$ cat config.mk
export PLATFORM = ihp-sg13g2
export DESIGN_NAME = seq_nibble_adder
export DESIGN_NICKNAME = d
export VERILOG_FILES = /design/src/rtl/seq_nibble_adder.sv
export SDC_FILE = /design/constraint.sdc
export NUM_CORES = 1
export LEC_CHECK = 0
export BUFFER_PORTS_ARGS = -buffer_cell sg13g2_buf_2
export CORE_ASPECT_RATIO = 1.4
export CORE_MARGIN = 20
export CORE_UTILIZATION = 45
export DETAILED_ROUTE_END_ITERATION = 10
export GPL_ROUTABILITY_DRIVEN = 0
export PLACE_DENSITY = 0.68
export SKIP_LAST_GASP = 1
export SLEW_MARGIN = 15
export SYNTH_ARGS = -nofsm -noshare
export SYNTH_HDL_FRONTEND = slang
export SYNTH_SLANG_ARGS = --single-unit
$ cat constraint.sdc
create_clock -name iClk -period 9.7 [get_ports iClk]
set_input_delay 1.94 -clock iClk [delete_from_list [all_inputs] [get_ports iClk]]
set_output_delay 1.94 -clock iClk [all_outputs]
set_load 0.02 [all_outputs]
$ cat src/rtl/seq_nibble_adder.sv
// seq_nibble_adder -- multi-cycle WIDTH-bit adder/subtractor built around one
// 4-bit carry-lookahead slice (Adder4). Each cycle in RUN the slice adds one
// nibble. The carry is kept in a register between nibbles. The sum is
// assembled in a shift register and published with its flags once the last
// nibble is done.
//
// Build option: define SEQ_NIBBLE_ADDER_SUB_EN to honour iSub (A-B as A+~B+1).
// When it is left undefined, iSub is ignored and every operation is A+B.
//
// Ports (Adder4):
//   iA, iB   [3:0] nibble operands
//   iC             carry in
//   oS       [3:0] nibble sum
//   oC             carry out of bit 3
//
// Ports (seq_nibble_adder):
//   iClk           rising-edge clock
//   iRst           asynchronous active-high reset
//   iValid/oReady  operand handshake (accepted on an edge with both high)
//   iA, iB   [W]   operands, sampled at acceptance
//   iSub           1 = A-B, 0 = A+B, sampled at acceptance
//   oValid/iReady  result handshake (consumed on an edge with both high)
//   oS       [W]   sum/difference, registered
//   oC             carry out of bit W-1 (no-borrow for subtraction)
//   oOvf           two's-complement signed overflow
//   oZ             oS == 0
//   oState   [2]   current FSM state (debug observation)
//
// Handshake: a transfer happens on a rising edge where valid and ready are
// both high. The producer holds valid (and its data) until that edge. Ready
// and valid are decoded from the state register only, so no combinational
// path runs from any input to any output.

module Adder4 (
   input  logic [3:0] iA,
   input  logic [3:0] iB,
   input  logic       iC,
   output logic [3:0] oS,
   output logic       oC
);
   logic [3:0] g;
   logic [3:0] p;
   logic [4:0] c;

   assign g = iA & iB;
   assign p = iA ^ iB;

   // Every carry is expanded from generate/propagate terms so that no carry
   // has to ripple through the previous one.
   assign c[0] = iC;
   assign c[1] = g[0] | (p[0] & iC);
   assign c[2] = g[1] | (p[1] & g[0]) | (p[1] & p[0] & iC);
   assign c[3] = g[2] | (p[2] & g[1]) | (p[2] & p[1] & g[0])
               | (p[2] & p[1] & p[0] & iC);
   assign c[4] = g[3] | (p[3] & g[2]) | (p[3] & p[2] & g[1])
               | (p[3] & p[2] & p[1] & g[0]) | (p[3] & p[2] & p[1] & p[0] & iC);

   assign oS = p ^ c[3:0];
   assign oC = c[4];
endmodule

module seq_nibble_adder #(
   parameter int WIDTH = 32
) (
   input  logic             iClk,
   input  logic             iRst,
   input  logic             iValid,
   output logic             oReady,
   input  logic [WIDTH-1:0] iA,
   input  logic [WIDTH-1:0] iB,
   input  logic             iSub,
   output logic             oValid,
   input  logic             iReady,
   output logic [WIDTH-1:0] oS,
   output logic             oC,
   output logic             oOvf,
   output logic             oZ,
   output logic [1:0]       oState
);
   localparam int NIB = WIDTH / 4;
   localparam int NW  = $clog2(NIB);
   localparam logic [NW-1:0] LAST_NIB = NW'(NIB - 1);

   localparam logic [1:0] IDLE = 2'd0;
   localparam logic [1:0] RUN  = 2'd1;
   localparam logic [1:0] DONE = 2'd2;

   logic [1:0]       state;
   logic [WIDTH-1:0] rA;
   logic [WIDTH-1:0] rB;
   logic [WIDTH-1:0] rS;
   logic             rC;
   logic [NW-1:0]    rN;
   logic             rAm;    // MSB of A, captured at acceptance
   logic             rBm;    // MSB of the effective (possibly inverted) B

   logic [WIDTH-1:0] b_eff;
   logic             c_init;
   logic [3:0]       slice_s;
   logic             slice_c;
   logic [WIDTH-1:0] res_next;
   logic             last_nib;
   logic [3:0]       unused_rs_low;

`ifdef SEQ_NIBBLE_ADDER_SUB_EN
   // Subtraction is A + ~B + 1. The +1 enters as the carry into nibble 0.
   assign b_eff  = iSub ? ~iB : iB;
   assign c_init = iSub;
`else
   logic unused_sub;
   assign unused_sub = iSub;
   assign b_eff      = iB;
   assign c_init     = 1'b0;
`endif

   Adder4 u_slice (
      .iA (rA[3:0]),
      .iB (rB[3:0]),
      .iC (rC),
      .oS (slice_s),
      .oC (slice_c)
   );

   // The new nibble enters at the top. After NIB shifts, nibble 0 is in bits [3:0].
   assign res_next      = {slice_s, rS[WIDTH-1:4]};
   assign last_nib      = (rN == LAST_NIB);
   assign unused_rs_low = rS[3:0];

   assign oReady = (state == IDLE);
   assign oValid = (state == DONE);
   assign oState = state;

   always_ff @(posedge iClk or posedge iRst) begin
      if (iRst) begin
         state <= IDLE;
         rA    <= '0;
         rB    <= '0;
         rS    <= '0;
         rC    <= 1'b0;
         rN    <= '0;
         rAm   <= 1'b0;
         rBm   <= 1'b0;
         oS    <= '0;
         oC    <= 1'b0;
         oOvf  <= 1'b0;
         oZ    <= 1'b0;
      end else begin
         case (state)
            IDLE: begin
               if (iValid) begin
                  rA    <= iA;
                  rB    <= b_eff;
                  rC    <= c_init;
                  rN    <= '0;
                  rAm   <= iA[WIDTH-1];
                  rBm   <= b_eff[WIDTH-1];
                  state <= RUN;
               end
            end
            RUN: begin
               rA <= rA >> 4;
               rB <= rB >> 4;
               rS <= res_next;
               rC <= slice_c;
               rN <= rN + 1'b1;
               if (last_nib) begin
                  // The last slice produces the MSB nibble and the final carry.
                  oS    <= res_next;
                  oC    <= slice_c;
                  oOvf  <= (rAm == rBm) & (slice_s[3] != rAm);
                  oZ    <= (res_next == '0);
                  state <= DONE;
               end
            end
            DONE: begin
               if (iReady) begin
                  state <= IDLE;
               end
            end
            default: begin
               state <= IDLE;
            end
         endcase
      end
   end
endmodule

* Word-level counts from Yosys, hierarchy flattened *
Index checks and enable logic that the tools add are counted.
Widths: inputs -> output; s select.

operators by class
  add/sub/neg operators = 1
  eq/ne operators = 8
  muxes and demuxes = 12
  bitwise logic cells = 30
  reduce and logical (&&, ||, !) cells = 7

operator list
  cell                 count
  $pmux 32 s2          2
  $mux 32              2
  $logic_not 32->1     1
  $and 1x1->1          17
  $or 1x1->1           10
  $xor 4x4->4          2
  $mux 2               3
  $pmux 2 s3           1
  $pmux 3 s2           1
  $reduce_and 2->1     3
  $and 4x4->4          1
  $ne 2x2->1 const B   2
  $add 3x1->3 const B  1
  $eq 3x3->1 const B   1
  $mux 3               1
  $reduce_and 3->1     1
  $eq 2x1->1 const B   1
  $eq 2x2->1 const B   1
  $logic_not 2->1      1
  $ne 2x1->1 const B   1
  $pmux 1 s2           1
  $reduce_bool 2->1    1
  $eq 1x1->1           1
  $mux 1               1
  $ne 1x1->1           1

storage, ports and cells
  register bits = 139
  bits of input ports = 69
  word-level logic and storage cells = 70

* Logic depth before layout (Yosys ltp) *
Gate-level depths: netlist of run 1.

  word-level depth = 8
  gate-level depth with buffers = 8
  mapped depth without buffers = 6

* Hierarchy *
A second synthesis of run 1 with hierarchy kept.

unflattened totals
  cells, all modules = 542
  area, all modules = 10985.7 µm²

modules (own cells, without submodules)
  module            instances  cells each  area an instance (µm²)
  seq_nibble_adder  1          520         10746.3
  Adder4            1          22          239.5

* Worst setup path after synthesis of run 1 *
Ideal clock, no wire load.

  path type = input to register
  start point = in iValid
  end point = reg rB[10]
  data arrival time = 2.548 ns
  data required time = 9.572 ns
  setup slack = 7.024 ns
  stages = 6
  buffers on the path = 3
  cells stage by stage = o21ai_1 buf_1 buf_1 buf_1 nand2_1 o21ai_1

between the ends
  word-level cells in the longest chain between the ends = 2

RTL lines
  item                               RTL line  text
  from (decl)                        67        input logic iValid,
  $ne 2x2->1 (no source line)        -
  $reduce_and 2->1 (no source line)  -
  to (signal assigned)               162       rB <= rB >> 4;
  to (decl)                          90        logic [WIDTH-1:0] rB;

Every way passes these cells.
A chain may end at the register's enable or synchronous reset.

* Worst setup path in the final report of run 1 *
  start point = in iValid
  end point = reg rB[13]

Same word-level chain as after synthesis.

==> results of run 1 <==
[kinds of logic (layout without fill, tap and decap cells)]
| group | Yosys count | after routing | synth area share [%] |
|---|---|---|---|
| xor gates and xnor gates | 7 | 7 | 0.934 |
| muxes | 58 | 58 | 9.67 |
| DFF | 135 | 135 | 60.8 |
| and+or+nand+nor | 163 | 163 | 12.6 |
| AOI/OAI and AO/OA | 141 | 141 | 12.1 |
| buffers and inverters | 54 | 247 | 3.85 |
[critical path: stages]
cell	delay (ps)
sg13g2_buf_2	60
sg13g2_o21ai_1	290
sg13g2_buf_1	220
sg13g2_buf_1	160
sg13g2_buf_1	160
sg13g2_buf_1	180
sg13g2_buf_1	150
sg13g2_buf_1	160
sg13g2_buf_1	190
sg13g2_nand2_1	90
sg13g2_o21ai_1	50
[state kept, by name, indices dropped and copies added (netlist names)]
| name | count |
|---|---|
| rBm | 1 |
| rB | 32 |
| rN | 3 |
| oState | 2 |
| rC | 1 |
| oC | 1 |
| oS | 32 |
| rAm | 1 |
| oOvf | 1 |
| rA | 32 |
| rS | 28 |
| oZ | 1 |
[area by class of cell]
class / instances / area, um2 / area share (%)
Clock buffer: 49 / 1500 / 11.1
Timing Repair Buffer: 176 / 1470 / 10.8
Multi-Input combinational cell: 369 / 3850 / 28.4
Clock inverter: 7 / 38.1 / 0.281
Inverter: 15 / 81.6 / 0.602
Sequential cell: 135 / 6610 / 48.8
[power groups by stage]
stage	Sequential, W	Combinational (W)	Clock (W)
after floorplan	0.00122	0.000385	0
after global placement	0.00121	0.000535	0
after detailed placement	0.00122	0.000550	0
after CTS	0.00122	0.000556	0.000697
after global routing	0.00124	0.000617	0.000724
final	0.00121	0.000551	0.000691
[cell usage after synthesis, drive strengths merged (2+ instances only)]
| cell | instances | share of area, % |
|---|---|---|
| a21o | 3 | 0.35 |
| nand2 | 68 | 4.5 |
| a21oi | 59 | 4.9 |
| and2 | 61 | 5.1 |
| a221oi | 2 | 0.27 |
| o21ai | 67 | 5.6 |
| nor2 | 9 | 0.60 |
| nor4 | 8 | 0.80 |
| or4 | 2 | 0.28 |
| buf | 39 | 3.1 |
| xor2 | 3 | 0.40 |
| mux2 | 58 | 9.7 |
| nand2b | 2 | 0.17 |
| xnor2 | 4 | 0.53 |
| dfrbpq | 135 | 61 |
| nand3 | 4 | 0.33 |
| or2 | 3 | 0.25 |
| inv | 15 | 0.75 |
| a22oi | 10 | 1.0 |
| nand4 | 3 | 0.30 |
[metrics by stage]
step                hold WS (ps)  instances
detailed placement           275        695
CTS                          282        751
finish                       281        751
global route                 292        751
global placement             271        695
floorplan                    262        558
[how the worst max path moves through the flow]
stage / cells after the start / slack, ps / end
floorplan: 1 / 5250 / oC
global placement: 11 / 5920 / rB[13]
detailed placement: 11 / 5910 / rB[17]
CTS: 11 / 6290 / rB[13]
global route: 11 / 6060 / rB[15]
finish: 11 / 6280 / rB[13]
[layer usage]
layer   track usage, %  vias up  wire length, um
Metal4               0        0              403
Metal2            18.2     2110            10800
Metal3            11.8       71             9190
Metal5               0        -                0
Metal1               -     2413                -
==> results.md, run 1 <==
CTS:
- The longest clock path from root to sink contains 3 buffers.
- For this design, the CTS-stage hold fixing added 0 buffers.
- After clock tree synthesis, the setup repair step added 0 buffers.
- The number of CTS-inserted buffers is between 40 and 50.
- At the later pin of the worst-skew pair, clock insertion delay measures 360 ps.
- The clock-pin slew on the worst setup and hold paths is 30 ps.
- The TritonCTS clock tree is built.
- CTS placed an instance of sg13g2_buf_8 at the clock tree root.
- The number of H-tree branching levels is 5.
- The clock net sink count is around 140.
- After clock tree synthesis, the repair step resized 0 gates.

Critical path:
- The startpoint-to-endpoint class of the critical path is in -> reg.
- In this run the critical register-to-register path is launched from oState[0].
- The number of cells traversed by the worst register-to-register path is 10.
- In this run the worst path has a maximum fanout of 8.
- The critical path arrival is ~3700 ps.
- Across all register-to-register paths, the minimum setup slack is 7640 ps.
- The worst setup path is launched from an input pin.
- The critical path starts at iValid.
- STA classifies the critical path endpoint as a register.
- The worst path required time is a little under 10000 ps.
- In this run the critical register-to-register path is captured at rB[13].

Timing:
- The max-slew violation count is 0.
- The number of endpoints with negative hold slack in the final report is 0.
- The worst path setup slack after routing is 6280 ps.
- The worst-case headroom to the max-slew limit is 85.9%.
- The max-fanout violation count came to 1.
- For the finished layout, the period the worst path requires is approximately 3400 ps.
- The transition time of the tightest slew-check pin is approximately 350 ps.
- Setup violations remaining at the end of the flow were counted as 0.
- The setup skew after layout is about 4.1 ps.
- The final cycle utilization of the critical path is a little over a third.
- Timing would allow up to a little under 300 MHz.
- Setup repair after global routing left no endpoint under its margin.
- The total negative slack for setup checks is 0 ps.

Pwr:
- The maximum VDD drop is 2.89 mV.
- In this run the power density over the cells is ~180 nW/um2.
- The total power is 0.00246 W.
- The leakage power total is 711 nW.
- In this run, the clock network consumes between 20 and 30% of the power.
- The switching part of the total power is around 24%.
- For this design the total switching power over the nets is 0.000600 W.
- The internal power of the cells is 0.00186 W.
- The combinational group share of total power is ~22%.
- The share of total power dissipated in sequential elements is about half.

Placed design:
- The placed instance area is 12000 um2.
- The pre-CTS setup slack is between 5000 and 6000 ps.
- Once detailed placement completed, the half-perimeter wirelength came to between 15000 and 20000 um.
- During placement, the flow inserted port buffers numbering about 110.

Worst hold path:
- The worst hold path terminates at rB[5].
- The worst hold path was traced through 2 stages.
- The class of the most critical hold timing path is reg -> reg.
- The startpoint identified for the worst hold timing path is rB[5].

Die:
- The horizontal die dimension is 171 um.
- The area inside the core boundary is ~23000 um2.
- The die footprint is 38400 um2.
- Row generation in the floorplan step produced 47 rows.
- The die is between 200 and 250 um tall.
- The effective utilization at floorplan is between 40% and 50%.
- During tapcell insertion the tool placed 0 well taps.
- During I/O placement, the number of pins put on the boundary was between 100 and 150.

Final layout:
- The number of antenna diodes in the final layout is 0.
- The top cell types in the final layout, fill and taps aside, are 135 x sg13g2_dfrbpq_1, 106 x sg13g2_buf_2, 70 x sg13g2_buf_1, 68 x sg13g2_nand2_1, 67 x sg13g2_o21ai_1.
- The fraction of final layout cells with drive strength greater than 1 is around a fifth.
- The filler cells instantiated in the layout total roughly 1200.
- The final cell utilization of the core is between 50 and 60%.
- The final net count is between 800 and 900.
- The layout-stage area growth over the synthesis result is 24.6%.
- The post-route cell area is between 10000 and 15000 um2.
- The commonest non-fill, non-tap cell in the layout is sg13g2_dfrbpq_1.

Synth:
- The distinct cell type count of the synthesized netlist is 27.
- The net count after synthesis is about 630.
- For this run, the leading register cell type out of synthesis is sg13g2_dfrbpq_1.
- After synthesis the netlist holds a flip-flop and latch count of between 100 and 150.
- Summing every instance area after synthesis gives 10900 um2.
- The number of warning messages in the yosys log is 1.
- The average instance in the mapped netlist occupies 19.5 um2.
- In the synthesized netlist, the number of instances is around 560.
- Summing the sequential cell areas from Yosys gives ~60% of the chip area.

GRT:
- The first-pass GRT wire length is 32400 um.
- For this run the aggregate overflow at the end of global routing stands at 0.
- The overall fraction of global-route tracks in use is under 10%.
- Entering global routing, the biggest net connects 17 pins.
- The via count of the first global-routing pass is a little under 5000.
- The initial antenna violation count is 0.

Job:
- The number of violations of the max-capacitance limit is 0.

Detailed routing:
- In this run the remaining antenna-violating nets after routing total 0.
- The DRC violation count after routing is 0.
- After detailed routing, the average wire length per cell comes to around 27 um.
- Dividing the detail-routed via count by the number of cells gives around 6.
- After detailed routing, the total wire length is 20400 um.
- In this run, the number of DRC markers left after iteration 0 of detailed routing was approximately 180.
- The detailed router placed approximately 4600 vias in this run.
- The number of optimization iterations in the first detailed-route pass is 4.

Status:
- The run finished, with violations left.
- The checks that failed: fanout limit.
No activity file was read; power rests on OpenSTA's default activity.
==> run 2: changes to the inputs <==
--- a/config.mk
+++ b/config.mk
@@ -5,13 +5,14 @@
 export SDC_FILE = /design/constraint.sdc
 export NUM_CORES = 1
 export LEC_CHECK = 0
+export ABC_AREA = 1
 export BUFFER_PORTS_ARGS = -buffer_cell sg13g2_buf_2
 export CORE_ASPECT_RATIO = 1.4
 export CORE_MARGIN = 20
 export CORE_UTILIZATION = 45
 export DETAILED_ROUTE_END_ITERATION = 10
 export GPL_ROUTABILITY_DRIVEN = 0
-export PLACE_DENSITY = 0.68
+export PLACE_DENSITY = 0.7
 export SKIP_LAST_GASP = 1
 export SLEW_MARGIN = 15
 export SYNTH_ARGS = -nofsm -noshare
==> constraint.sdc (replaced) <==
create_clock -name iClk -period 3.1 [get_ports iClk]
set_input_delay 0.62 -clock iClk [delete_from_list [all_inputs] [get_ports iClk]]
set_output_delay 0.62 -clock iClk [all_outputs]
set_load 0.02 [all_outputs]
==> results.md, run 2 <==
GRT:
- The first-pass GRT wire length is around 34000 um.
- The largest net degree at the start of global routing is 17.
- The overall fraction of global-route tracks in use is ~7.6%.
- The initial antenna violation count came to 0.
- The total overflow reported by the global router is 0.
- The via count of the first global-routing pass came to roughly 5200.

Die:
- The flow inserted 0 tap cells.
- The number of top-level pins is around 110.
- The horizontal die dimension is approximately 170 um.
- The die covers 38600 um2.
- In this run the vertical extent of the chip is between 200 and 250 um.
- In this run the core area contains 48 standard-cell rows.
- In this run the standard cell core region covers 23900 um2.
- For this configuration, the core starts out at a cell density of 45.9%.

CTS:
- TritonCTS built the clock tree.
- The number of H-tree branching levels is 5.
- Buffers inserted to repair hold after CTS numbered 0.
- The latest clock arrival within the worst-skew pair is between 300 and 400 ps.
- The clock net sink count is ~140.
- The count of cells resized by post-cts repair is 0.
- TritonCTS created 49 clock buffers.
- The maximum clock insertion buffer count is 3.
- CTS placed an instance of sg13g2_buf_8 at the clock tree root.
- The number of buffers added for setup after CTS is 0.
- After clock tree synthesis, the clock-pin slew on the worst setup and hold paths is 30 ps.

Critical path:
- In this run the critical register-to-register path is launched from oState[0].
- The critical path arrival is about 2000 ps.
- The kind of launch point of the worst setup path is a register.
- The largest fanout of any net on the critical path is 8.
- The worst path required time is roughly 3300 ps.
- STA classifies the critical path endpoint as a register.
- The number of cells traversed by the worst register-to-register path is 10.
- The worst register-to-register path ends at rB[23].
- The worst setup path is of the reg -> reg kind.
- The register-to-register setup slack is between 1000 and 1500 ps.

Timing:
- The final critical path takes up between 50% and 60% of the cycle.
- Setup repair after global routing left no endpoint under its margin.
- The number of endpoints with negative hold slack in the final report is 0.
- Summed over all failing endpoints, the final setup total negative slack is 0 ps.
- The max-fanout violation count came to 1.
- The top achievable clock speed is 567 MHz.
- The max-slew violation count was 0.
- Setup violations remaining at the end of the flow were counted as 0.
- At the pin with the least slew margin, the transition time is ~270 ps.
- Counting I/O delays and the setup requirement, the final critical path takes about 1800 ps.
- For the final database, setup skew stands at slightly below 10 ps.
- Headroom to the max-slew limit came out at between 80% and 90%.

Final layout:
- The layout-stage area growth over the synthesis result is 24.5%.
- The library cell used most frequently in the layout, excluding fill and tap cells, is sg13g2_dfrbpq_1.
- For this run, the share of the core covered by cells in the final layout is 57.2%.
- The largest registers in the layout are oS (32), rA (32), rB (32).
- The fill cell total of the finished layout is between 1000 and 1500.
- The net count of the finished layout is roughly 910.
- The top cell types in the final layout, fill and taps aside, are 135 x sg13g2_dfrbpq_1, 115 x sg13g2_o21ai_1, 106 x sg13g2_buf_2, 84 x sg13g2_nand2_1, 76 x sg13g2_buf_1.
- 0 antenna diodes ended up in the layout.
- The fraction of final layout cells with drive strength greater than 1 is 19.7%.

Synth:
- The distinct cell type count of the synthesized netlist is 25.
- Summing the areas of all compound-gate instances in the mapped netlist gives between 10% and 20% of the synthesized area.
- Of all cell types, the one taking the most synthesized area is sg13g2_dfrbpq_1.
- The combinational family with the most area after synthesis is simple AND/OR/NAND/NOR gates.
- The sequential cell area fraction in the yosys report is roughly three fifths.
- The mean instance size in the synthesized netlist is 16.9 um2.
- The number of flip-flops and latches in the synthesized netlist is roughly 140.
- By area the synthesized netlist is led by sg13g2_dfrbpq_1 60%, sg13g2_o21ai_1 9.5%, sg13g2_a21oi_1 6.0%.
- The area fraction of the dominant cell type after synthesis is ~60%.
- In the synthesized netlist, the number of instances is 650.
- The net count after synthesis is about 720.
- In the synthesized netlist, the cells that appear most often are 135 x sg13g2_dfrbpq_1, 115 x sg13g2_o21ai_1, 84 x sg13g2_nand2_1.
- After Yosys synthesis, and, or, nand and nor cells account for 16.2% of the synthesized area.
- For this run, the leading register cell type out of synthesis is sg13g2_dfrbpq_1.
- The cell with the most instances after synthesis is sg13g2_dfrbpq_1.
- In this run the cell area of the synthesized design comes to between 10000 and 15000 um2.
- The xor-xnor portion of the synthesized cell area is less than 1%.
- After synthesis, the share of cell area in mux cells is less than 1%.
- For this run, the number of Yosys warnings is 1.

Placed design:
- Input and output buffers added on the ports amount to 106.
- The half-perimeter wire length of the detailed placement result is between 15000 and 20000 um.

Worst hold path:
- The class of the most critical hold timing path is reg -> reg.
- Counting instances, the worst hold path has a depth of 2.
- The source of the worst hold timing path is rN[2].
- For hold timing, the worst endpoint is rN[2].

Pwr:
- Internal power comes to just under 0.006 W.
- The switching part of the total power is 27.5%.
- In this run the power density over the cells is 583 nW/um2.
- The maximum VDD drop is ~16 mV.
- The leakage power total is roughly 740 nW.
- Of the total power, the clock network draws about 27%.
- The sequential group share of total power is 47.2%.
- The combinational group share of total power is between 20% and 30%.
- Summed over all nets, the switching power comes to 0.00219 W.

Detailed routing:
- After detailed routing, the total wire length is between 20000 and 25000 um.
- Before antenna repair, the detailed router went through 4 iterations.
- For this block, the initial DRC count from the detailed router was between 150 and 200.
- In the routed layout, each cell is associated on average with a via count of just under 6.
- The wire length per cell after detailed routing is 25.2 um.
- The detail route stage leaves a number of antenna-violating nets equal to 0.
- The DRC violation count after routing is 0.
- Detailed routing inserted a total of approximately 5000 vias.

Status:
- The run finished, with violations left.
- The checks that failed: fanout limit.

Job:
- The number of violations of the max-capacitance limit is 0.
-- run 2: changes by cell type after synthesis, moves of 7 or more --
cell,before,now
sg13g2_inv_1,15,52
sg13g2_buf_1,28,6
sg13g2_nand2_2,0,7
sg13g2_nand2b_1,2,49
sg13g2_a22oi_1,10,0
sg13g2_nor2_1,9,64
sg13g2_o21ai_1,67,115
sg13g2_nand2_1,68,84
sg13g2_a21oi_1,59,72
sg13g2_mux2_1,58,4
sg13g2_and2_1,61,0
sg13g2_buf_2,8,30
-- run 2: final cells by class --
cell class	instances	area, um2	area share, %
sequential	135	6610	48.5
timing repair buffer	182	1510	11.1
clock inverter	7	38.1	0.279
clock buffer	49	1500	11.0
inverter	54	310	2.27
multi-input combinational	421	3660	26.9
-- run 2: worst max path at each step --
stage | start | endpoint | slack (ps) | cells after the start
2_1_floorplan | iRst | oC | 1090 | 1
3_3_place_gp | iValid | rB[8] | 1230 | 9
3_5_place_dp | iValid | rB[8] | 1210 | 9
4_1_cts | oState[0] | rB[17] | 1330 | 10
5_1_grt | oState[0] | rB[23] | 1160 | 10
6_report | oState[0] | rB[23] | 1340 | 10
-- run 2: per-layer routing --
| layer | GRT usage [%] | vias up | share of wire, % | wire, um |
|---|---|---|---|---|
| Metal3 | 11.0 | 83 | 41 | 8670 |
| Metal5 | 0 | - | 0 | 0 |
| Metal4 | 0.322 | 0 | 2.9 | 625 |
| Metal2 | 19.9 | 2260 | 56 | 12000 |
| Metal1 | - | 2632 | - | - |
-- run 2: stage by stage --
step / total power (W) / instance area, um2 / cells / hold slack (ps) / setup slack (ps)
2_1_floorplan: 0.00519 / 11000 / 650 / 262 / 1090
3_3_place_gp: 0.00572 / 12100 / 792 / 278 / 1230
6_report: 0.00796 / 13600 / 848 / 281 / 1340
5_1_grt: 0.00840 / 13600 / 848 / 289 / 1160
4_1_cts: 0.00800 / 13600 / 848 / 282 / 1330
3_5_place_dp: 0.00580 / 12100 / 792 / 275 / 1210
-- run 2: cell families (layout without fill, tap and decap cells) --
kind of cell	count (synthesis)	in the layout
XOR/XNOR	6	6
multiplexers	4	4
buffers and inverters	94	292
AND/OR/NAND/NOR	222	222
AO/OA/AOI/OAI	189	189
flip-flops	135	135
-- run 2: power groups by stage --
stage                     Combinational, W  Sequential, W  Clock (W)
after global placement             0.00197        0.00375          0
after global routing               0.00232        0.00381    0.00226
final                              0.00205        0.00375    0.00215
after CTS                          0.00207        0.00376    0.00218
after detailed placement           0.00203        0.00377          0
after floorplan                    0.00139        0.00379          0
-- run 2: critical path: stages, from the launching register on --
cell and delay (ps):
sg13g2_dfrbpq_1 220, sg13g2_inv_1 70, sg13g2_nor2_1 180, sg13g2_buf_1 210, sg13g2_buf_1 190, sg13g2_buf_1 180, sg13g2_buf_1 180, sg13g2_buf_1 190
sg13g2_nand2b_1 90, sg13g2_o21ai_1 50, sg13g2_a21oi_1 70
==> run 3: changes to the inputs <==
--- a/config.mk
+++ b/config.mk
@@ -12,7 +12,7 @@
 export CORE_UTILIZATION = 45
 export DETAILED_ROUTE_END_ITERATION = 10
 export GPL_ROUTABILITY_DRIVEN = 0
-export PLACE_DENSITY = 0.7
+export PLACE_DENSITY = 0.68
 export SKIP_LAST_GASP = 1
 export SLEW_MARGIN = 15
 export SYNTH_ARGS = -nofsm -noshare
==> constraint.sdc (replaced) <==
create_clock -name iClk -period 1.8 [get_ports iClk]
set_input_delay 0.36 -clock iClk [delete_from_list [all_inputs] [get_ports iClk]]
set_output_delay 0.36 -clock iClk [all_outputs]
set_load 0.02 [all_outputs]
==> results.md, run 3 (synthesized netlist as in run 2, its figures left out) <==
GRT:
- The overall fraction of global-route tracks in use is under 10%.
- The first global-routing pass estimated 33500 um of wire.
- The via count of the first global-routing pass came to 5159.
- The initial antenna violation count is 0.
- Entering global routing, the biggest net connects 17 pins.
- The total overflow left after global routing is 0.

Critical path:
- The critical path is of the reg -> reg type.
- The launch point of the worst path is oState[0].
- The worst register-to-register path has a depth of 8.
- The critical path arrival is between 1500 and 2000 ps.
- The worst register-to-register path begins at oState[0].
- The worst path required time is slightly above 2000 ps.
- Along the worst path, the maximum fanout reaches 8.
- The register-to-register setup slack is approximately 400 ps.
- STA classifies the critical path startpoint as a register.
- The endpoint type of the worst setup path is a register.

CTS:
- The count of cells resized by post-cts repair is 0.
- The clock net sink count is between 100 and 150.
- Counting the buffers created by CTS gives 49.
- The later pin in the worst-skew pair is clocked with a latency of 370 ps.
- The number of buffers added for setup after CTS is 0.
- CTS placed an instance of sg13g2_buf_8 at the clock tree root.
- The number of H-tree branching levels is 5.
- The TritonCTS clock tree is built.
- Clock-pin slew was measured on the worst setup and hold paths at about 30 ps.
- For this design, the CTS-stage hold fixing added 0 buffers.
- The maximum clock insertion buffer count is 3.

Die:
- The count of standard-cell rows is 48.
- Once the floorplan was initialized, standard cells occupied between 40% and 50% of the core.
- The die height is roughly 220 um.
- The die covers 38600 um2.
- The floorplan step set the die width to roughly 170 um.
- The area inside the core boundary is approximately 24000 um2.
- The tapcell count is 0.
- The number of top-level pins is 108.

Final layout:
- At the end of the flow, the number of nets in the layout was a little over 900.
- With fillers left out, the area of the finished cells amounts to about 14000 um2.
- The number of diodes is 0.
- The library cells used most frequently in the layout, excluding fill and tap cells, are 135 x sg13g2_dfrbpq_1, 117 x sg13g2_buf_2, 115 x sg13g2_o21ai_1, 84 x sg13g2_nand2_1, 77 x sg13g2_buf_1.
- The area growth from synthesis to layout is 25.7%.
- The post-route netlist has 20.8% of its cells at a drive strength greater than 1.
- The library cell used most frequently in the layout, excluding fill and tap cells, is sg13g2_dfrbpq_1.
- In the final layout, the registers with the most flip-flops are oS (32), rA (32), rB (32).

Worst hold path:
- The tightest min-delay check is of the in -> reg type.
- In this run the most critical hold path is launched from iB[29].
- The number of cells on the worst hold path is 3.

Placed design:
- Summed over all nets, the half-perimeter wirelength after detailed placement is ~16000 um.
- Summing all placed instances gives a cell area of about 12000 um2.
- Port buffering added roughly 110 buffers.

Timing:
- Setup violations remaining at the end of the flow were counted as 0.
- The number of endpoints with negative hold slack in the final report was 0.
- The top achievable clock speed is around 700 MHz.
- For the final database, setup skew stands at between 10 and 15 ps.
- The max-fanout violation count was 1.
- Setup repair after global routing left no endpoint under its margin.
- The final cycle utilization of the critical path is 77.9%.
- Summed over all failing endpoints, the final setup total negative slack is 0 ps.
- Subtracting the final worst setup slack from the clock period gives between 1000 and 1500 ps.
- For the pin with the worst max-slew slack, the measured transition is 257 ps.
- The max-slew violation count is 0.
- Headroom to the max-slew limit came out at 89.8%.

Detailed routing:
- The detail route stage leaves a number of antenna-violating nets equal to 0.
- The vias per cell is roughly 5.7.
- The initial DRC count is around 210.
- The final wirelength is around 21000 um.
- The detailed router placed about 5000 vias in this run.
- The wire length per cell after detailed routing is between 20 and 25 um.
- In the routed design, unresolved DRC markers number 0.
- The first TritonRoute pass finished after 4 iterations.

Pwr:
- Dividing total power by cell area gives a power density of approximately 1000 nW/um2.
- The maximum VDD drop is between 10 and 15 mV.
- Summed over all cells, the static leakage comes to around 730 nW.

Status:
- The checks that failed: fanout limit.
- The flow ran to the end, but the final reports show violations.

Job:
- The number of violations of the max-capacitance limit is 0.
-- run 3: critical path, cell delays in order, from the launching register on --
cell             delay [ps]
sg13g2_dfrbpq_1         220
sg13g2_inv_1             60
sg13g2_nor2_1           210
sg13g2_buf_2            200
sg13g2_buf_1            160
sg13g2_buf_1            180
sg13g2_nand2b_1          80
sg13g2_o21ai_1           70
sg13g2_a21oi_1           90
-- run 3: final cells by class --
type,count,area (um2)
fill,1285,10100
sequential,135,6610
multi-input combinational,421,3660
timing repair buffer,195,1640
clock buffer,49,1500
inverter,54,310
clock inverter,7,38.1
-- run 3: per-stage QoR --
stage	instances	power, W	utilization, %	setup slack [ps]	hold slack [ps]
after floorplan	650	0.00893	-	53.0	262
after global placement	805	0.00993	51.3	402	276
after detailed placement	805	0.0101	51.3	348	278
after CTS	861	0.0138	57.7	327	150
after global routing	861	0.0145	57.7	218	151
final	861	0.0138	57.7	398	168
-- run 3: path summary, 6_finish.rpt --
| path | end |
|---|---|
| min in group asynchronous | rS[19] |
| worst max-delay path | rB[1] |
| max in group asynchronous | rB[17] |
| worst min register to register | rN[2] |
| worst max register to register | rB[1] |
| worst min-delay path | rB[29] |
-- run 3: power breakdown --
group	internal, W	total [W]	switching (W)
Sequential	0.00598	0.00645	0.000477
Clock	0.00264	0.00374	0.00110
Combinational	0.00139	0.00357	0.00217
-- run 3: metal layers --
metal / track usage, % / up-vias / routed length, um
Metal1: - / 2657 / -
Metal2: 20.2 / 2204 / 12200
Metal4: 0.0691 / 0 / 281
Metal3: 10.9 / 60 / 8550
Metal5: 0 / - / 0
